This run uses the IHP SG13G2 PDK with a modified .lib file. The gates' delay, capacitance and power values were changed, so the results differ from those of the original IHP SG13G2. The other PDK files (.lef, .gds, wire RC) are unchanged.

### src/rtl/uart_pkg.sv
// Shared UART definitions: state encoding, frame sizing, parity and frame building.
// Defining UART_TX_TWO_STOP_EN gives every transmitted frame two stop bits.
package uart_pkg;

  localparam logic [1:0] ST_IDLE  = 2'd0;
  localparam logic [1:0] ST_LOAD  = 2'd1;
  localparam logic [1:0] ST_SHIFT = 2'd2;

`ifdef UART_TX_TWO_STOP_EN
  localparam logic [3:0] STOP_BITS = 4'd2;
`else
  localparam logic [3:0] STOP_BITS = 4'd1;
`endif

  localparam int unsigned FRAME_W = 32'd12;
  // Start bit plus seven data bits plus the stop bit(s).
  localparam logic [3:0] FRAME_LEN_MIN = 4'd8 + STOP_BITS;

  function automatic logic parity(input logic [7:0] data, input logic eight, input logic ohel);
    return (^data[6:0]) ^ (eight & data[7]) ^ ohel;
  endfunction

  function automatic logic [3:0] frame_len(input logic eight, input logic pen);
    return FRAME_LEN_MIN + {3'b000, eight} + {3'b000, pen};
  endfunction

  function automatic logic [FRAME_W-1:0] build_frame(input logic [7:0] data, input logic eight,
                                                     input logic pen, input logic ohel);
    logic [FRAME_W-1:0] f;
    f      = {FRAME_W{1'b1}};
    f[0]   = 1'b0;
    f[7:1] = data[6:0];
    if (eight) begin
      f[8] = data[7];
      f[9] = pen ? parity(data, eight, ohel) : 1'b1;
    end else begin
      f[8] = pen ? parity(data, eight, ohel) : 1'b1;
    end
    return f;
  endfunction

endpackage

### src/rtl/uart_bit_timer.sv
// Bit-period timer: counts 0..k-1 while enabled and pulses done_o on the last count.
module uart_bit_timer (
  input  logic        clk,
  input  logic        rst_n,
  input  logic [19:0] k_i,
  input  logic        load_i,
  input  logic        en_i,
  output logic        done_o
);

  logic [19:0] k_q, k_d;
  logic [19:0] cnt_q, cnt_d;

  assign done_o = en_i && (cnt_q == (k_q - 20'd1));

  // Next-state: a load latches k (0 behaves as 1) and restarts the count.
  always_comb begin
    k_d   = k_q;
    cnt_d = cnt_q;
    if (load_i) begin
      k_d   = (k_i == 20'd0) ? 20'd1 : k_i;
      cnt_d = 20'd0;
    end else if (done_o) begin
      cnt_d = 20'd0;
    end else if (en_i) begin
      cnt_d = cnt_q + 20'd1;
    end else begin
      cnt_d = cnt_q;
    end
  end

  // Timer registers.
  always_ff @(posedge clk or negedge rst_n) begin
    if (!rst_n) begin
      k_q   <= 20'd0;
      cnt_q <= 20'd0;
    end else begin
      k_q   <= k_d;
      cnt_q <= cnt_d;
    end
  end

endmodule

### src/rtl/uart_transmit.sv
// UART transmitter: bus-written holding register feeding an LSB-first shifter on Tx.
// Define UART_TX_TWO_STOP_EN (see uart_pkg) for two stop bits per frame.
module uart_transmit
  import uart_pkg::*;
#(
  parameter logic [15:0] PORT_ADDR = 16'h0000,
  parameter int unsigned WR_BIT    = 32'd0
) (
  input  logic        clk,
  input  logic        reset,
  input  logic [19:0] k,
  input  logic [15:0] port_id,
  input  logic [15:0] writes,
  input  logic [7:0]  out_port,
  input  logic        eight,
  input  logic        pen,
  input  logic        ohel,
  output logic        Tx,
  output logic        TxRdy
);

  logic [1:0]         state_q, state_d;
  logic [7:0]         hold_q, hold_d;
  logic               rdy_q, rdy_d;
  logic [FRAME_W-1:0] shift_q, shift_d;
  logic [3:0]         bits_q, bits_d;
  logic               tx_q, tx_d;
  logic               wr_s, load_s, tmr_en_s, tmr_done_s;

  assign wr_s = writes[WR_BIT] && (port_id == PORT_ADDR) && rdy_q;

  uart_bit_timer u_timer (
    .clk    (clk),
    .rst_n  (reset),
    .k_i    (k),
    .load_i (load_s),
    .en_i   (tmr_en_s),
    .done_o (tmr_done_s)
  );

  // Next-state logic for holding register, FSM and shifter.
  always_comb begin
    state_d  = state_q;
    hold_d   = hold_q;
    rdy_d    = rdy_q;
    shift_d  = shift_q;
    bits_d   = bits_q;
    load_s   = 1'b0;
    tmr_en_s = 1'b0;
    if (wr_s) begin
      hold_d = out_port;
      rdy_d  = 1'b0;
    end else begin
      hold_d = hold_q;
    end
    case (state_q)
      ST_IDLE: begin
        shift_d = {FRAME_W{1'b1}};
        state_d = rdy_q ? ST_IDLE : ST_LOAD;
      end
      ST_LOAD: begin
        load_s = 1'b1;
      end
      ST_SHIFT: begin
        tmr_en_s = 1'b1;
        if (tmr_done_s && (bits_q == 4'd1)) begin
          // Reloading on the stop-bit edge keeps a back-to-back stop bit at exactly k clocks.
          if (!rdy_q) begin
            load_s = 1'b1;
          end else begin
            state_d = ST_IDLE;
            shift_d = {FRAME_W{1'b1}};
            bits_d  = 4'd0;
          end
        end else if (tmr_done_s) begin
          shift_d = {1'b1, shift_q[FRAME_W-1:1]};
          bits_d  = bits_q - 4'd1;
        end else begin
          shift_d = shift_q;
        end
      end
      default: begin
        state_d = ST_IDLE;
        shift_d = {FRAME_W{1'b1}};
      end
    endcase
    if (load_s) begin
      shift_d = build_frame(hold_q, eight, pen, ohel);
      bits_d  = frame_len(eight, pen);
      rdy_d   = 1'b1;
      state_d = ST_SHIFT;
    end else begin
      state_d = state_d;
    end
    tx_d = shift_d[0];
  end

  // State and datapath registers; reset aborts any frame in flight.
  always_ff @(posedge clk or negedge reset) begin
    if (!reset) begin
      state_q <= ST_IDLE;
      hold_q  <= 8'h00;
      rdy_q   <= 1'b1;
      shift_q <= {FRAME_W{1'b0}};
      bits_q  <= 4'd0;
      tx_q    <= 1'b1;
    end else begin
      state_q <= state_d;
      hold_q  <= hold_d;
      rdy_q   <= rdy_d;
      shift_q <= shift_d;
      bits_q  <= bits_d;
      tx_q    <= tx_d;
    end
  end

  assign Tx    = tx_q;
  assign TxRdy = rdy_q;

endmodule

### config.mk
export PLATFORM = ihp-sg13g2
export DESIGN_NAME = uart_transmit
export DESIGN_NICKNAME = d
export VERILOG_FILES = /design/src/rtl/uart_pkg.sv /design/src/rtl/uart_bit_timer.sv /design/src/rtl/uart_transmit.sv
export SDC_FILE = /design/constraint.sdc
export NUM_CORES = 1
export LEC_CHECK = 0
export BUFFER_PORTS_ARGS = -buffer_cell sg13g2_buf_4
export CORE_ASPECT_RATIO = 1.4
export CORE_UTILIZATION = 58
export CTS_BUF_LIST = sg13g2_buf_16
export CTS_CLUSTER_DIAMETER = 40
export DETAILED_ROUTE_END_ITERATION = 10
export LIB_FILES = /design/modified/sg13g2_stdcell_typ_1p20V_25C.lib
export PLACE_DENSITY = 0.82
export SLEW_MARGIN = 0
export SYNTH_ARGS = -nofsm -noshare
export SYNTH_HDL_FRONTEND = slang
export SYNTH_SLANG_ARGS = --single-unit
### constraint.sdc
create_clock -name clk -period 3.6 [get_ports clk]
set_clock_uncertainty 0.15 [all_clocks]
set_input_delay 0.72 -clock clk [delete_from_list [all_inputs] [get_ports clk]]
set_output_delay 0.72 -clock clk [all_outputs]
set_load 0.1 [all_outputs]
### ihp-sg13g2_excerpts/config.mk
# Some lines of ihp-sg13g2/config.mk
# The design's config.mk overrides what is set with ?=.
export DONT_USE_CELLS += \
sg13g2_lgcp_1 \
sg13g2_sighold \
sg13g2_slgcp_1 \
sg13g2_dfrbp_2
export CORE_MARGIN ?= 17.5
export PLACE_DENSITY ?= 0.65
export MIN_ROUTING_LAYER    ?= Metal2
export MAX_ROUTING_LAYER    ?= Metal5
### ihp-sg13g2_excerpts/tech.lef
# Some lines of ihp-sg13g2/lef/sg13g2_tech.lef
LAYER Metal2
  TYPE ROUTING ;
  DIRECTION VERTICAL ;
  PITCH 0.48 ;
  WIDTH 0.20 ;
END Metal2
LAYER Metal3
  TYPE ROUTING ;
  DIRECTION HORIZONTAL ;
  PITCH 0.42 ;
  WIDTH 0.20 ;
END Metal3
LAYER Metal4
  TYPE ROUTING ;
  DIRECTION VERTICAL ;
  PITCH 0.48 ;
  WIDTH 0.20 ;
END Metal4
LAYER Metal5
  TYPE ROUTING ;
  DIRECTION HORIZONTAL ;
  PITCH 0.42 ;
  WIDTH 0.20 ;
END Metal5
# Some lines of ihp-sg13g2/lef/sg13g2_stdcell.lef
SITE CoreSite
  CLASS CORE ;
  SIZE 0.48 BY 3.78 ;
END CoreSite
### ihp-sg13g2_excerpts/setRC.tcl
# Some lines of ihp-sg13g2/setRC.tcl
# kohm/um and pF/um, for estimates until the routed wires are extracted.
set_layer_rc -layer Metal2 -resistance 2.53519E-03 -capacitance 1.69121E-04
set_layer_rc -layer Metal3 -resistance 1.54329E-03 -capacitance 1.82832E-04
set_layer_rc -layer Metal4 -resistance 6.31424E-04 -capacitance 1.66454E-04
set_layer_rc -layer Metal5 -resistance 6.84051E-04 -capacitance 8.57431E-05
set_wire_rc -signal -resistance 2.07259E-03 -capacitance 1.73072E-04
set_wire_rc -clock -resistance 2.48603E-03 -capacitance 1.44812E-04
### ihp-sg13g2_excerpts/modified/cells.lib
/* modified .lib: these are not the original PDK's values */
/* An excerpt, not the whole library; the values are the modified ones that the flow read. It holds,
   for a selection of cell families, the type with the most instances after synthesis (run 1). It
   also covers part of the worst setup path after synthesis (run 1). Some of that path's arcs have
   their delay table, with only the index points near the path's slews and loads. Where several
   tables fit an arc's edges, the slowest sets its delay; tables that set no delay on this path are
   left out. Further tables are examples, with their first few index points only. Everything else is
   left out. */
/* /design/modified/sg13g2_stdcell_typ_1p20V_25C.lib (modified) */
library (sg13g2_stdcell_typ_1p20V_25C) {
  delay_model : table_lookup;
  capacitive_load_unit (1,pf);
  leakage_power_unit : "1pW";
  time_unit : "1ns";
  voltage_unit : "1V";
  input_threshold_pct_fall : 50;
  input_threshold_pct_rise : 50;
  nom_voltage : 1.2;
  output_threshold_pct_fall : 50;
  output_threshold_pct_rise : 50;
  slew_lower_threshold_pct_fall : 20;
  slew_lower_threshold_pct_rise : 20;
  slew_upper_threshold_pct_fall : 80;
  slew_upper_threshold_pct_rise : 80;
  power_lut_template (POWER_7x7ds1) {
    variable_1 : input_transition_time;
    variable_2 : total_output_net_capacitance;
  }
  lu_table_template (TIMING_DELAY_7x7ds1) {
    variable_1 : input_net_transition;
    variable_2 : total_output_net_capacitance;
  }
  power_lut_template (passive_POWER_7x1ds1) {
    variable_1 : input_transition_time;
  }
  cell (sg13g2_a21oi_1) {
    area : 9.072;
    cell_leakage_power : 80.1339;
    pin (Y) {
      direction : "output";
      function : "!((A1*A2)+B1)";
      timing () {
        related_pin : "A1";
        timing_sense : negative_unate;
        timing_type : combinational;
        cell_rise (TIMING_DELAY_7x7ds1) {
          index_1 ("0.0186, 0.0966, 0.174");
          index_2 ("0.001, 0.0234, 0.039");
          values ( \
            "0.055354, 0.21087, 0.317108", \
            "0.0857244, 0.249171, 0.35591", \
            "0.102349, 0.281373, 0.389471" \
          );
        }
      }
    }
    pin (A1) {
      direction : "input";
      capacitance : 0.00280295;
    }
    pin (A2) {
      direction : "input";
      capacitance : 0.00283603;
    }
    pin (B1) {
      direction : "input";
      capacitance : 0.00267681;
    }
  }
  cell (sg13g2_and2_1) {
    area : 9.072;
    cell_leakage_power : 127.977;
    pin (X) {
      direction : "output";
      function : "(A*B)";
    }
    pin (A) {
      direction : "input";
      capacitance : 0.00223745;
    }
    pin (B) {
      direction : "input";
      capacitance : 0.00223179;
    }
  }
  cell (sg13g2_and4_1) {
    area : 14.5152;
    pin (X) {
      direction : "output";
      function : "(A*B*C*D)";
      timing () {
        related_pin : "C";
        timing_sense : positive_unate;
        timing_type : combinational;
        cell_rise (TIMING_DELAY_7x7ds1) {
          index_1 ("0.0966, 0.174, 0.3294");
          index_2 ("0.001, 0.0234");
          values ( \
            "0.224659, 0.33906", \
            "0.254219, 0.370192", \
            "0.300757, 0.421057" \
          );
        }
      }
    }
    pin (A) {
      direction : "input";
      capacitance : 0.0020854;
    }
    pin (B) {
      direction : "input";
      capacitance : 0.0021963;
    }
    pin (C) {
      direction : "input";
      capacitance : 0.00219225;
    }
    pin (D) {
      direction : "input";
      capacitance : 0.00219925;
    }
  }
  cell (sg13g2_buf_1) {
    area : 7.2576;
    cell_leakage_power : 67.2934;
    pin (X) {
      direction : "output";
      function : "A";
    }
    pin (A) {
      direction : "input";
      capacitance : 0.00301031;
    }
  }
  cell (sg13g2_buf_4) {
    area : 14.5152;
    pin (X) {
      direction : "output";
      function : "A";
      timing () {
        related_pin : "A";
        timing_sense : positive_unate;
        timing_type : combinational;
        cell_fall (TIMING_DELAY_7x7ds1) {
          index_1 ("0.174, 0.3294");
          index_2 ("0.001, 0.0936");
          values ( \
            "0.148185, 0.228267", \
            "0.189976, 0.275823" \
          );
        }
      }
    }
    pin (A) {
      direction : "input";
      capacitance : 0.00492386;
    }
  }
  cell (sg13g2_dfrbpq_1) {
    area : 48.9888;
    cell_leakage_power : 479.885;
    pin (Q) {
      direction : "output";
      function : "IQ";
      timing () {
        related_pin : "CLK";
        timing_sense : non_unate;
        timing_type : rising_edge;
        cell_fall (TIMING_DELAY_7x7ds1) {
          index_1 ("0.0186, 0.0966");
          index_2 ("0.001, 0.0234");
          values ( \
            "0.177428, 0.240486", \
            "0.220678, 0.283881" \
          );
        }
      }
    }
    pin (CLK) {
      direction : "input";
      capacitance : 0.00276968;
      internal_power () {
        rise_power (passive_POWER_7x1ds1) {
          index_1 ("0.0186, 0.0966, 0.174");
          values ( \
            "0.0109363, 0.0105539, 0.01058" \
          );
        }
      }
    }
    pin (D) {
      direction : "input";
      capacitance : 0.00141962;
    }
    pin (RESET_B) {
      direction : "input";
      capacitance : 0.00508666;
    }
    ff (IQ,IQN) {
      clear : "RESET_B'";
      clocked_on : "CLK";
      next_state : "D";
    }
  }
  cell (sg13g2_inv_1) {
    area : 5.4432;
    cell_leakage_power : 42.8422;
    pin (Y) {
      direction : "output";
      function : "!(A)";
      timing () {
        related_pin : "A";
        timing_sense : negative_unate;
        timing_type : combinational;
        cell_rise (TIMING_DELAY_7x7ds1) {
          index_1 ("0.0186, 0.0966, 0.174");
          index_2 ("0.001, 0.0234, 0.039");
          values ( \
            "0.0238551, 0.0984804, 0.148639", \
            "0.0462067, 0.14776, 0.199917", \
            "0.0573728, 0.186795, 0.245035" \
          );
        }
      }
    }
    pin (A) {
      direction : "input";
      capacitance : 0.00275275;
    }
  }
  cell (sg13g2_mux2_1) {
    area : 18.144;
    cell_leakage_power : 179.827;
    pin (X) {
      direction : "output";
      function : "(!S*A0)+(S*A1)";
      timing () {
        related_pin : "S";
        timing_sense : negative_unate;
        timing_type : combinational;
        when : "(A0 * !A1)";
        cell_fall (TIMING_DELAY_7x7ds1) {
          index_1 ("0.0186, 0.0966");
          index_2 ("0.001, 0.0234");
          values ( \
            "0.148309, 0.219012", \
            "0.184031, 0.254657" \
          );
        }
      }
      internal_power () {
        related_pin : "S";
        rise_power (POWER_7x7ds1) {
          index_1 ("0.0186, 0.0966, 0.174");
          index_2 ("0.001, 0.0234, 0.039");
          values ( \
            "0.00662604, 0.00690388, 0.00692396", \
            "0.00655936, 0.00682311, 0.00686574", \
            "0.00653659, 0.00674865, 0.00679362" \
          );
        }
      }
    }
    pin (A0) {
      direction : "input";
      capacitance : 0.00244688;
    }
    pin (A1) {
      direction : "input";
      capacitance : 0.00253846;
    }
    pin (S) {
      direction : "input";
      capacitance : 0.00444427;
    }
  }
  cell (sg13g2_nand2b_1) {
    area : 9.072;
    cell_leakage_power : 101.608;
    pin (Y) {
      direction : "output";
      function : "!(!A_N*B)";
    }
    pin (A_N) {
      direction : "input";
      capacitance : 0.0022646;
    }
    pin (B) {
      direction : "input";
      capacitance : 0.00305562;
    }
  }
  cell (sg13g2_nand3b_1) {
    area : 12.7008;
    pin (Y) {
      direction : "output";
      function : "!(!A_N*B*C)";
      timing () {
        related_pin : "B";
        timing_sense : negative_unate;
        timing_type : combinational;
        cell_fall (TIMING_DELAY_7x7ds1) {
          index_1 ("0.174, 0.3294, 0.6408");
          index_2 ("0.001, 0.0234");
          values ( \
            "0.168587, 0.442109", \
            "0.208614, 0.534438", \
            "0.264422, 0.683836" \
          );
        }
      }
    }
    pin (A_N) {
      direction : "input";
      capacitance : 0.00224479;
    }
    pin (B) {
      direction : "input";
      capacitance : 0.00300282;
    }
    pin (C) {
      direction : "input";
      capacitance : 0.00301974;
    }
  }
  cell (sg13g2_nor2_1) {
    area : 7.2576;
    cell_leakage_power : 54.7295;
    pin (Y) {
      direction : "output";
      function : "!(A+B)";
    }
    pin (A) {
      direction : "input";
      capacitance : 0.00288865;
    }
    pin (B) {
      direction : "input";
      capacitance : 0.00277311;
    }
  }
  cell (sg13g2_nor4_2) {
    area : 21.7728;
    pin (Y) {
      direction : "output";
      function : "!(A+B+C+D)";
      timing () {
        related_pin : "C";
        timing_sense : negative_unate;
        timing_type : combinational;
        cell_rise (TIMING_DELAY_7x7ds1) {
          index_1 ("0.174, 0.3294, 0.6408");
          index_2 ("0.001, 0.0468, 0.078");
          values ( \
            "0.207106, 0.658729, 0.951406", \
            "0.243173, 0.736487, 1.03191", \
            "0.29094, 0.877238, 1.18991" \
          );
        }
      }
    }
    pin (A) {
      direction : "input";
      capacitance : 0.00547094;
    }
    pin (B) {
      direction : "input";
      capacitance : 0.0054313;
    }
    pin (C) {
      direction : "input";
      capacitance : 0.00538846;
    }
    pin (D) {
      direction : "input";
      capacitance : 0.00525727;
    }
  }
  cell (sg13g2_o21ai_1) {
    area : 9.072;
    cell_leakage_power : 97.5128;
    pin (Y) {
      direction : "output";
      function : "!((A1+A2)*B1)";
      timing () {
        related_pin : "A2";
        timing_sense : negative_unate;
        timing_type : combinational;
        cell_rise (TIMING_DELAY_7x7ds1) {
          index_1 ("0.0186, 0.0966");
          index_2 ("0.001, 0.0234");
          values ( \
            "0.0660867, 0.244491", \
            "0.0993241, 0.284751" \
          );
        }
      }
      internal_power () {
        related_pin : "B1";
        rise_power (POWER_7x7ds1) {
          index_1 ("0.0186, 0.0966, 0.174");
          index_2 ("0.001, 0.0234");
          values ( \
            "0.00127734, 0.0016647", \
            "0.00116167, 0.00148667", \
            "0.0012735, 0.00137757" \
          );
        }
      }
    }
    pin (A1) {
      direction : "input";
      capacitance : 0.00394471;
    }
    pin (A2) {
      direction : "input";
      capacitance : 0.0039085;
    }
    pin (B1) {
      direction : "input";
      capacitance : 0.00375527;
    }
  }
  cell (sg13g2_or2_1) {
    area : 9.072;
    cell_leakage_power : 57.4475;
    pin (X) {
      direction : "output";
      function : "(A+B)";
      timing () {
        related_pin : "A";
        timing_sense : positive_unate;
        timing_type : combinational;
        cell_rise (TIMING_DELAY_7x7ds1) {
          index_1 ("0.0186, 0.0966, 0.174");
          index_2 ("0.001, 0.0234, 0.039");
          values ( \
            "0.057494, 0.124788, 0.169089", \
            "0.095401, 0.163229, 0.207584", \
            "0.119847, 0.188561, 0.232875" \
          );
        }
      }
    }
    pin (A) {
      direction : "input";
      capacitance : 0.00306125;
    }
    pin (B) {
      direction : "input";
      capacitance : 0.00284843;
    }
  }
  cell (sg13g2_xnor2_1) {
    area : 14.5152;
    cell_leakage_power : 142.18;
    pin (Y) {
      direction : "output";
      function : "!(A^B)";
      timing () {
        related_pin : "A";
        timing_sense : positive_unate;
        timing_type : combinational;
        when : "B";
        cell_rise (TIMING_DELAY_7x7ds1) {
          index_1 ("0.174, 0.3294");
          index_2 ("0.001, 0.0234");
          values ( \
            "0.140118, 0.2186", \
            "0.174428, 0.25539" \
          );
        }
      }
    }
    pin (A) {
      direction : "input";
      capacitance : 0.00607153;
    }
    pin (B) {
      direction : "input";
      capacitance : 0.00549537;
    }
  }
}
# results with the modified .lib
== The excerpt's cells in the synthesized netlist (run 1) ==
Instances and area
  dfrbpq_1: number 68, area of all instances 3331.2 um2
  o21ai_1: number 47, area of all instances 426.4 um2
  nor2_1: number 35, area of all instances 254.0 um2
  mux2_1: number 34, area of all instances 616.9 um2
  nand2b_1: number 30, area of all instances 272.2 um2
  xnor2_1: number 25, area of all instances 362.9 um2
  buf_1: number 13, area of all instances 94.3 um2
  inv_1: number 13, area of all instances 70.8 um2
  a21oi_1: number 12, area of all instances 108.9 um2
  and2_1: number 11, area of all instances 99.8 um2
  and4_1: number 8, area of all instances 116.1 um2
  nand3b_1: number 5, area of all instances 63.5 um2
  or2_1: number 5, area of all instances 45.4 um2
  nor4_2: number 3, area of all instances 65.3 um2
  buf_4: number 1, area of all instances 14.5 um2
  other types (28): number 127, area of all instances 1527.6 um2
  all cells: number 437, area of all instances 7469.8 um2

== Worst setup path after synthesis (run 1), arc by arc ==
No wires, ideal clock.
Start of the path
  kind: register -> register
  clock arrival at the launching flip-flop: 0.0000 ns
Arcs
  dfrbpq_1: pins CLK->Q, transitions rise->fall, input transition 0.0000 ns, fanout 5, load capacitance 0.0201 pF, arc delay 0.2208 ns, arrival at the output 0.2208 ns
  nor4_2: pins A->Y, transitions fall->rise, input transition 0.0796 ns, fanout 6, load capacitance 0.0163 pF, arc delay 0.3525 ns, arrival at the output 0.5733 ns
  nand3b_1: pins B->Y, transitions rise->fall, input transition 0.3142 ns, fanout 4, load capacitance 0.0150 pF, arc delay 0.4054 ns, arrival at the output 0.9787 ns
  nor4_2: pins C->Y, transitions fall->rise, input transition 0.3113 ns, fanout 2, load capacitance 0.0090 pF, arc delay 0.3240 ns, arrival at the output 1.3026 ns
  xnor2_1: pins A->Y, transitions rise->rise, input transition 0.2650 ns, fanout 2, load capacitance 0.0045 pF, arc delay 0.1728 ns, arrival at the output 1.4754 ns
  and4_1: pins C->X, transitions rise->rise, input transition 0.1053 ns, fanout 1, load capacitance 0.0032 pF, arc delay 0.2390 ns, arrival at the output 1.7144 ns
  nand4_1: pins D->Y, transitions rise->fall, input transition 0.0557 ns, fanout 1, load capacitance 0.0047 pF, arc delay 0.2150 ns, arrival at the output 1.9295 ns
  buf_4: pins A->X, transitions fall->fall, input transition 0.1755 ns, fanout 6, load capacitance 0.0226 pF, arc delay 0.1673 ns, arrival at the output 2.0968 ns
  o21ai_1: pins A2->Y, transitions fall->rise, input transition 0.0452 ns, fanout 1, load capacitance 0.0116 pF, arc delay 0.1629 ns, arrival at the output 2.2596 ns
  buf_8: pins A->X, transitions rise->rise, input transition 0.1713 ns, fanout 7, load capacitance 0.0663 pF, arc delay 0.1714 ns, arrival at the output 2.4310 ns
  buf_16: pins A->X, transitions rise->rise, input transition 0.0615 ns, fanout 10, load capacitance 0.0448 pF, arc delay 0.1017 ns, arrival at the output 2.5327 ns
  mux2_1: pins S->X, transitions rise->fall, input transition 0.0321 ns, fanout 1, load capacitance 0.0014 pF, arc delay 0.1558 ns, arrival at the output 2.6885 ns
At the end point
  arrival: 2.6885 ns
  data required time: 3.3086 ns
  setup slack: 0.6201 ns

# results with the modified .lib
==> flow_summary.json, run 1 <==
{
  "area_growth_pct": 20.7,
  "die_w_um": 131,
  "synth.distinct_cells": 43,
  "hold_violations": 0,
  "fin_setup_tns_ns": 0,
  "clock.fmax_ghz": 0.303,
  "power_leakage_nw": 202,
  "crit_fanout": 7,
  "cts_tree": "done",
  "viasPerCell": 6.37,
  "core_mm2": 0.0126,
  "cts_buffer_depth": 2,
  "multiInputGateArea_mm2": 0.00376,
  "max_cap_violations": 0,
  "placed_area_mm2": 0.00816,
  "grt_pass1_wl_um": 22700,
  "p_total_mw": 1.77,
  "antenna_found_initial": 0,
  "root_buffer": "buf_16",
  "grt_use_total": 0.0917,
  "first_pass_iters": 4,
  "post_drt_wl_per_cell_um": 26.2,
  "grt_max_degree": 17,
  "nets": 589,
  "syn-instance-count": 437,
  "violations": "max-fanout violations",
  "ys_warn_count": 1,
  "cts-buffers-inserted": 17,
  "drtIter0Drc": 291,
  "worst_pin_slew_ns": 0.569,
  "seq_area_mm2": 0.00333,
  "fin_ws_ns": 0.295,
  "fillers": 592,
  "worstHoldPathType": "register to register",
  "synth_area_mm2": 0.00747,
  "synth_nets": 502,
  "irDropWorstVdd_v": 0.00195,
  "synth_top_area_share": 0.446,
  "yosys_register_bits": 68,
  "worst-setup-path-type": "register to register",
  "setup_viol": 0,
  "period_minus_slack_ns": 3.30,
  "layout-drive-gt1-share": 0.165,
  "overflow": 0,
  "worstPathRequired_ns": 3.59,
  "tapCellCount": 0,
  "synth_top_area_cell": "dfrbpq_1",
  "synth_flop_cell": "dfrbpq_1",
  "status": "complete, but fails checks",
  "clk_pin_slew_ns": 0.03,
  "fin_area_mm2": 0.00901,
  "clock_latency_ns": 0.30,
  "worstSetupStartpointType": "register",
  "post-dp-hpwl_um": 10900,
  "clock-sinks": 68,
  "io_buffer_count": 51,
  "slew_viol_final": 0,
  "cp-end-kind": "register",
  "drv_fanout": 1,
  "powerDensity_mw_per_mm2": 197,
  "critPathArrivalTime_ns": 3.30,
  "yosys-top-cells-area": "dfrbpq_1 (45%), mux2_1 (8.3%), o21ai_1 (5.7%), xnor2_1 (4.9%), nand2b_1 (3.6%)",
  "fin_crit_sh": 0.918,
  "relSlewSlack": 0.773,
  "dieArea_mm2": 0.0222,
  "ant_nets": 0,
  "initial_core_util": 0.591,
  "rows": 35,
  "grt_setup_unrepaired": "false",
  "fp.dieH_um": 169,
  "ys_seq_area_frac": 0.446,
  "pin_count": 67,
  "num_antenna_cells": 0,
  "drc_errors": 0,
  "cts_hold_buffers": 0,
  "grt_pass1_vias": 3465,
  "htreeDepth": 4,
  "routed-via-count": 3400,
  "routed_wl_um": 14000,
  "place_congestion": 0.583,
  "preCtsSetupSlack_ns": 0.171,
  "synth_area_per_cell_um2": 17.1,
  "worst_hold_slack_ns": 0.219
}
[through the flow]
stage	cells	util
2_1_floorplan	437	-
3_3_place_gp	502	0.645
3_5_place_dp	502	0.645
4_1_cts	531	0.712
5_1_grt	534	0.713
6_report	534	0.713
[registers in the layout (all words and copies together) (netlist names)]
signal and count:
u_timer.k_q 20, Tx 1, TxRdy 1, bits_q 4, state_q 2, shift_q 12
hold_q 8, u_timer.cnt_q 20
[cell families (layout without fill, tap and decap cells)]
logic type,count (synthesis),after routing,share of synthesized area
XOR/XNOR,42,42,0.0816
flip-flops,68,68,0.446
AO/OA/AOI/OAI,71,71,0.0930
AND/OR/NAND/NOR,187,187,0.243
buffers and inverters,34,131,0.0513
multiplexers,35,35,0.0853
[synth_stat cells (2+ instances only)]
| master | number |
|---|---|
| a21o_1 | 4 |
| a21oi_1 | 12 |
| a21oi_2 | 2 |
| a221oi_1 | 3 |
| a22oi_1 | 2 |
| and2_1 | 11 |
| and2_2 | 2 |
| and3_1 | 2 |
| and4_1 | 8 |
| buf_1 | 13 |
| buf_16 | 3 |
| buf_8 | 2 |
| dfrbpq_1 | 68 |
| inv_1 | 13 |
| mux2_1 | 34 |
| nand2_1 | 13 |
| nand2_2 | 4 |
| nand2b_1 | 30 |
| nand3_1 | 14 |
| nand3b_1 | 5 |
| nand4_1 | 9 |
| nor2_1 | 35 |
| nor2b_1 | 10 |
| nor3_1 | 11 |
| nor4_1 | 16 |
| nor4_2 | 3 |
| o21ai_1 | 47 |
| or2_1 | 5 |
| or4_1 | 2 |
| xnor2_1 | 25 |
| xor2_1 | 17 |
[repair_timing]
action / CTS / global route
setup endpoints to repair: 0 / 43
setup buffers: 0 / 3
resized for setup: 0 / 0
[area by class of cell]
cell class,count,share of cell area
multi-input cells,335,0.417
clock buffers,17,0.0855
inverters,14,0.00906
clock inverters,12,0.00725
repair buffers,88,0.112
flip-flops and latches,68,0.370
[power breakdown]
| group | switching (mW) | internal (mW) | total [mW] |
|---|---|---|---|
| Combinational | 0.0384 | 0.0259 | 0.0644 |
| Sequential | 0.00472 | 0.997 | 1.00 |
| Clock | 0.302 | 0.404 | 0.706 |
| Total | 0.345 | 1.43 | 1.77 |
[critical path, cell delays in order, from the launching register on]
cell      delay (ns)
dfrbpq_1        0.26
nor4_2          0.45
nand3b_1        0.29
buf_1           0.16
nor4_2          0.29
xnor2_1         0.21
and4_1          0.27
nand4_1         0.27
o21ai_1         0.30
buf_1           0.30
mux2_1          0.23
[routing by layer]
| metal | vias up | routed length [um] | global-route usage |
|---|---|---|---|
| Metal5 | - | 0 | 0 |
| Metal4 | 0 | 782 | 0.00712 |
| Metal3 | 90 | 5190 | 0.119 |
| Metal2 | 1532 | 8010 | 0.262 |
| Metal1 | 1778 | - | - |
[worst paths after layout]
check	startpoint	end	slack [ns]	depth (start not counted)
worst max-delay path	u_timer.k_q[0]$_DFFE_PN0P_	u_timer.k_q[0]$_DFFE_PN0P_	0.30	10
worst min-delay path	u_timer.k_q[19]$_DFFE_PN0P_	u_timer.k_q[19]$_DFFE_PN0P_	0.22	1
worst max register to register	u_timer.k_q[0]$_DFFE_PN0P_	u_timer.k_q[0]$_DFFE_PN0P_	0.30	10
worst min register to register	u_timer.k_q[19]$_DFFE_PN0P_	u_timer.k_q[19]$_DFFE_PN0P_	0.22	1
max in group asynchronous	reset	u_timer.k_q[18]$_DFFE_PN0P_	1.80	4
min in group asynchronous	reset	u_timer.cnt_q[2]$_DFFE_PN0P_	0.52	1
[layout by cell type (no fill, tap or decap), drive strengths merged]
master	Yosys	layout
nor4	19	19
and2	13	13
or2	6	6
mux2	35	35
a21o	5	5
and4	8	8
xnor2	25	25
nand3b	5	5
buf	20	105
or4	3	3
nand4	9	9
or3	1	1
nor2	36	36
nand2	17	17
nor2b	10	10
a221oi	3	3
o21ai	47	47
dfrbpq	68	68
a21oi	14	14
a22oi	2	2
xor2	17	17
and3	3	3
inv	14	26
nor3	12	12
nand3	14	14
nand2b	31	31
Note: power is estimated with default switching activity, not from simulation.
==> run 2, diff against run 1 <==
Settings changed: CORE_UTILIZATION 58 to 52, PLACE_DENSITY 0.82 to 0.78.
Clock period 3.6 ns to 2.6 ns, I/O delays scaled along.
# results with the modified .lib
==> flow_summary.json, run 2 (synthesis gave the netlist of run 1 again) <==
{
  "ant_nets": 0,
  "fin_setup_tns_ns": -11.73,
  "cpLargestDelayFamily": "simple AND/OR/NAND/NOR gates",
  "clock.fmax_ghz": 0.343,
  "initial_core_util": 0.530,
  "fin_area_mm2": 0.00985,
  "layout-drive-gt1-share": 0.203,
  "hold_end": "u_timer.k_q[19]$_DFFE_PN0P_",
  "drv_fanout": 1,
  "worstHoldPathType": "register to register",
  "reg2reg_from": "u_timer.k_q[0]$_DFFE_PN0P_",
  "grt_max_degree": 17,
  "rrSetupSlack_ns": -0.31,
  "critPathArrivalTime_ns": 2.91,
  "die_w_um": 136,
  "area_growth_pct": 31.8,
  "clock_latency_ns": 0.29,
  "violations": "max-fanout violations, negative setup slack",
  "wl_metal4_um": 904,
  "post-dp-hpwl_um": 11600,
  "layout_commonest_cell": "buf_1",
  "grt_setup_unrepaired": "true",
  "worst_hold_slack_ns": 0.235,
  "crit_slowest_cell": "nand4_1",
  "crit_fanout": 8,
  "fillers": 621,
  "antenna_found_initial": 0,
  "fin_ws_ns": -0.312,
  "overflow": 0,
  "pin_count": 67,
  "hp-start": "u_timer.k_q[19]$_DFFE_PN0P_",
  "period_minus_slack_ns": 2.91,
  "final_cell_mix": "buf_1 (85), dfrbpq_1 (63), buf_4 (53)",
  "worst-path-buf-inv": 4,
  "r2r-end": "u_timer.k_q[10]$_DFFE_PN0P_",
  "worstPathRequired_ns": 2.60,
  "worst-setup-path-type": "register to register",
  "grt_pass1_wl_um": 24200,
  "drtIter0Drc": 287,
  "rows": 37,
  "cts_tree": "done",
  "cp-end-kind": "register",
  "cts-buffers-inserted": 17,
  "setup_viol": 59,
  "fin_crit_sh": 1.12,
  "slowest_delay_ns": 0.27,
  "core_mm2": 0.0141,
  "routed_wl_um": 15400,
  "drc_errors": 0,
  "dr_wl_metal3_um": 5330,
  "worstSetupStartpointType": "register",
  "relSlewSlack": 0.838,
  "viasPerCell": 6.13,
  "irDropWorstVdd_v": 0.00257,
  "hold_violations": 0,
  "htreeDepth": 4,
  "cts_buffer_depth": 2,
  "post_drt_wl_per_cell_um": 25.5,
  "nets": 660,
  "dieArea_mm2": 0.0241,
  "grt_use_total": 0.0898,
  "crit_chain": "nor4_2, buf_2, nand3b_1, buf_2, nor4_2, xnor2_1, and4_1, nand4_1, o21ai_1, buf_4, buf_8, mux2_1",
  "multiInputGateArea_mm2": 0.00380,
  "place_congestion": 0.584,
  "placed_area_mm2": 0.00866,
  "routed-via-count": 3711,
  "max_cap_violations": 0,
  "clk_pin_slew_ns": 0.03,
  "first_pass_iters": 4,
  "fp.dieH_um": 177,
  "io_buffer_count": 51,
  "status": "complete, but fails checks",
  "grt_pass1_vias": 3704,
  "ff2ff_path_depth": 12,
  "seq_area_mm2": 0.00334,
  "worst_pin_slew_ns": 0.407,
  "powerDensity_mw_per_mm2": 251,
  "top_regs": "u_timer.cnt_q: 20 flops, u_timer.k_q: 20 flops, shift_q: 12 flops",
  "power_leakage_nw": 243,
  "clock-sinks": 68,
  "num_antenna_cells": 0,
  "slew_viol_final": 0,
  "tapCellCount": 0,
  "metal2_length_um": 9170,
  "p_total_mw": 2.48,
  "hold_depth": 1,
  "root_buffer": "buf_16"
}
## run 2: cell types whose count changed in the layout (fill, tap and decap cells not counted), sizes merged
cell / delta
buf: +71
## run 2: power breakdown
group | internal [mW] | total, mW | switching (mW)
clock network | 0.559 | 0.990 | 0.431
logic | 0.0398 | 0.0995 | 0.0597
registers | 1.38 | 1.39 | 0.00505
total | 1.98 | 2.48 | 0.496
## run 2: how the worst max path moves through the flow
stage | endpoint | from | depth (start not counted) | slack, ns
2_1_floorplan | u_timer.k_q[9]$_DFFE_PN0P_ | u_timer.k_q[3]$_DFFE_PN0P_ | 11 | -0.25
3_3_place_gp | u_timer.k_q[1]$_DFFE_PN0P_ | u_timer.k_q[0]$_DFFE_PN0P_ | 11 | -0.40
3_5_place_dp | u_timer.k_q[11]$_DFFE_PN0P_ | u_timer.k_q[0]$_DFFE_PN0P_ | 10 | -0.53
4_1_cts | u_timer.k_q[10]$_DFFE_PN0P_ | u_timer.k_q[0]$_DFFE_PN0P_ | 12 | -0.31
5_1_grt | u_timer.k_q[1]$_DFFE_PN0P_ | u_timer.k_q[0]$_DFFE_PN0P_ | 12 | -0.53
6_report | u_timer.k_q[10]$_DFFE_PN0P_ | u_timer.k_q[0]$_DFFE_PN0P_ | 12 | -0.31
## run 2: area by class of cell
cell class / instances / share of cell area
inverters: 14 / 0.00829
clock buffers: 17 / 0.0783
flip-flops and latches: 68 / 0.339
repair buffers: 159 / 0.181
multi-input cells: 335 / 0.386
clock inverters: 12 / 0.00663
## run 2: worst reg2reg max path, stage by stage (launching register included)
cell	delay (ns)
dfrbpq_2	0.22
nor4_2	0.22
buf_2	0.18
nand3b_1	0.20
buf_2	0.15
nor4_2	0.21
xnor2_1	0.17
and4_1	0.23
nand4_1	0.27
o21ai_1	0.24
buf_4	0.23
buf_8	0.13
mux2_1	0.18
## run 2: per-stage QoR
stage | setup WS, ns | instances | util
floorplan | -0.247 | 437 | -
global placement | -0.400 | 558 | 0.614
detailed placement | -0.532 | 558 | 0.614
CTS | -0.311 | 597 | 0.686
global route | -0.527 | 605 | 0.698
finish | -0.312 | 605 | 0.698
## run 2: per-layer routing
metal,part of all wire,up-vias,track usage
Metal1,-,1923,-
Metal2,0.60,1661,0.253
Metal3,0.35,127,0.114
Metal4,0.059,0,0.00680
Metal5,0,-,0
## run 2: repair_timing
item                                   in CTS  in global routing
setup buffers                              30                  9
setup endpoints to repair                  59                 59
endpoints found under the hold margin       0                  0
hold buffers                                0                  0
resized for setup                          17                 12
pin swaps                                  11                  8
==> run 3, diff against run 2 <==
Settings changed: SKIP_CTS_REPAIR_TIMING set to 1.
# results with the modified .lib
==> flow_summary.json, run 3 (synthesis gave the netlist of run 1 again) <==
{
  "top_regs": "u_timer.cnt_q: 20 flops, u_timer.k_q: 20 flops, shift_q: 12 flops",
  "critPathArrivalTime_ns": 3.08,
  "worstPathRequired_ns": 2.58,
  "routed_wl_um": 15300,
  "preCtsSetupSlack_ns": -0.532,
  "period_minus_slack_ns": 3.10,
  "wl_metal4_um": 818,
  "seq_area_mm2": 0.00333,
  "cpLargestDelayFamily": "simple AND/OR/NAND/NOR gates",
  "worst-path-buf-inv": 4,
  "status": "complete, but fails checks",
  "rows": 37,
  "cts_tree": "done",
  "post_drt_wl_per_cell_um": 25.7,
  "die_w_um": 136,
  "htreeDepth": 4,
  "final_cell_mix": "buf_1 (77), dfrbpq_1 (66), buf_4 (54)",
  "fin_ws_ns": -0.498,
  "crit_slowest_cell": "nor4_2",
  "max_cap_violations": 0,
  "clk_pin_slew_ns": 0.03,
  "powerDensity_mw_per_mm2": 254,
  "metal2_length_um": 9210,
  "place_congestion": 0.584,
  "post-dp-hpwl_um": 11600,
  "fin_crit_sh": 1.19,
  "hold_violations": 0,
  "fp.dieH_um": 177,
  "pin_count": 67,
  "dr_wl_metal3_um": 5290,
  "first_pass_iters": 4,
  "drv_fanout": 1,
  "clock_latency_ns": 0.29,
  "area_growth_pct": 30.2,
  "grt_max_degree": 17,
  "multiInputGateArea_mm2": 0.00381,
  "layout_commonest_cell": "buf_1",
  "grt_pass1_vias": 3600,
  "setup_viol": 59,
  "worst_pin_slew_ns": 0.418,
  "layout-drive-gt1-share": 0.202,
  "fillers": 626,
  "viasPerCell": 6.20,
  "relSlewSlack": 0.833,
  "drc_errors": 0,
  "placed_area_mm2": 0.00866,
  "worstSetupStartpointType": "register",
  "clock-sinks": 68,
  "clock.fmax_ghz": 0.323,
  "rrSetupSlack_ns": -0.50,
  "grt_pass1_wl_um": 23600,
  "core_mm2": 0.0141,
  "drtIter0Drc": 266,
  "dieArea_mm2": 0.0241,
  "tapCellCount": 0,
  "violations": "max-fanout violations, negative setup slack",
  "crit_fanout": 6,
  "grt_use_total": 0.0879,
  "power_leakage_nw": 247,
  "cp-end-kind": "register",
  "num_antenna_cells": 0,
  "grt_setup_unrepaired": "true",
  "slew_viol_final": 0,
  "nets": 650,
  "initial_core_util": 0.530,
  "io_buffer_count": 51,
  "fin_area_mm2": 0.00972,
  "worstHoldPathType": "register to register",
  "ant_nets": 0,
  "routed-via-count": 3690,
  "root_buffer": "buf_16",
  "antenna_found_initial": 0,
  "crit_chain": "nor4_2, nand3b_1, buf_2, nor4_2, xnor2_1, and4_1, nand4_1, o21ai_1, buf_4, buf_1, buf_1, nor2_2",
  "cts-buffers-inserted": 17,
  "irDropWorstVdd_v": 0.00163,
  "cts_buffer_depth": 2,
  "overflow": 0,
  "slowest_delay_ns": 0.42,
  "worst-setup-path-type": "register to register"
}
[run 3: where the power goes]
part	internal [mW]	switching [mW]	total, mW
clock	0.559	0.430	0.989
combinational	0.0394	0.0599	0.0993
sequential	1.38	0.00489	1.39
total	1.98	0.495	2.47
[run 3: worst register-to-register path, stage by stage, from the launching register on]
cell and delay (ns):
dfrbpq_2 0.22, nor4_2 0.42, nand3b_1 0.32, buf_2 0.17
nor4_2 0.21, xnor2_1 0.18, and4_1 0.23, nand4_1 0.27
o21ai_1 0.23, buf_4 0.23, buf_1 0.13, buf_1 0.12
nor2_2 0.06
[run 3: path summary, 6_finish.rpt]
kind | start | end | cells past startpoint
setup / recovery | u_timer.k_q[0]$_DFFE_PN0P_ | TxRdy$_DFFE_PN1P_ | 12
hold / removal | hold_q[7]$_DFFE_PN0P_ | hold_q[7]$_DFFE_PN0P_ | 1
setup reg to reg | u_timer.k_q[0]$_DFFE_PN0P_ | TxRdy$_DFFE_PN1P_ | 12
hold reg to reg | hold_q[7]$_DFFE_PN0P_ | hold_q[7]$_DFFE_PN0P_ | 1
max in group asynchronous | reset | u_timer.k_q[7]$_DFFE_PN0P_ | 3
min in group asynchronous | reset | u_timer.k_q[3]$_DFFE_PN0P_ | 1
[run 3: layer usage]
metal / track usage / share of wire
Metal5: 0 / 0
Metal4: 0 / 0.053
Metal3: 0.113 / 0.35
Metal2: 0.253 / 0.60
[run 3: cell type report]
| cell class | instances | share of cell area |
|---|---|---|
| clock inverters | 12 | 0.00672 |
| multi-input cells | 335 | 0.392 |
| clock buffers | 17 | 0.0793 |
| inverters | 14 | 0.00840 |
| repair buffers | 149 | 0.171 |
| flip-flops and latches | 68 | 0.343 |
[run 3: through the flow]
step / std cells / total power, mW / util / hold slack [ns] / TNS, ns
finish: 595 / 2.47 / 0.690 / 0.233 / -19.60
detailed placement: 558 / 1.50 / 0.614 / 0.227 / -21.65
CTS: 587 / 2.48 / 0.674 / 0.236 / -23.10
global route: 595 / 2.54 / 0.690 / 0.252 / -30.04
floorplan: 437 / 1.43 / - / 0.196 / -5.35
global placement: 558 / 1.49 / 0.614 / 0.215 / -14.91
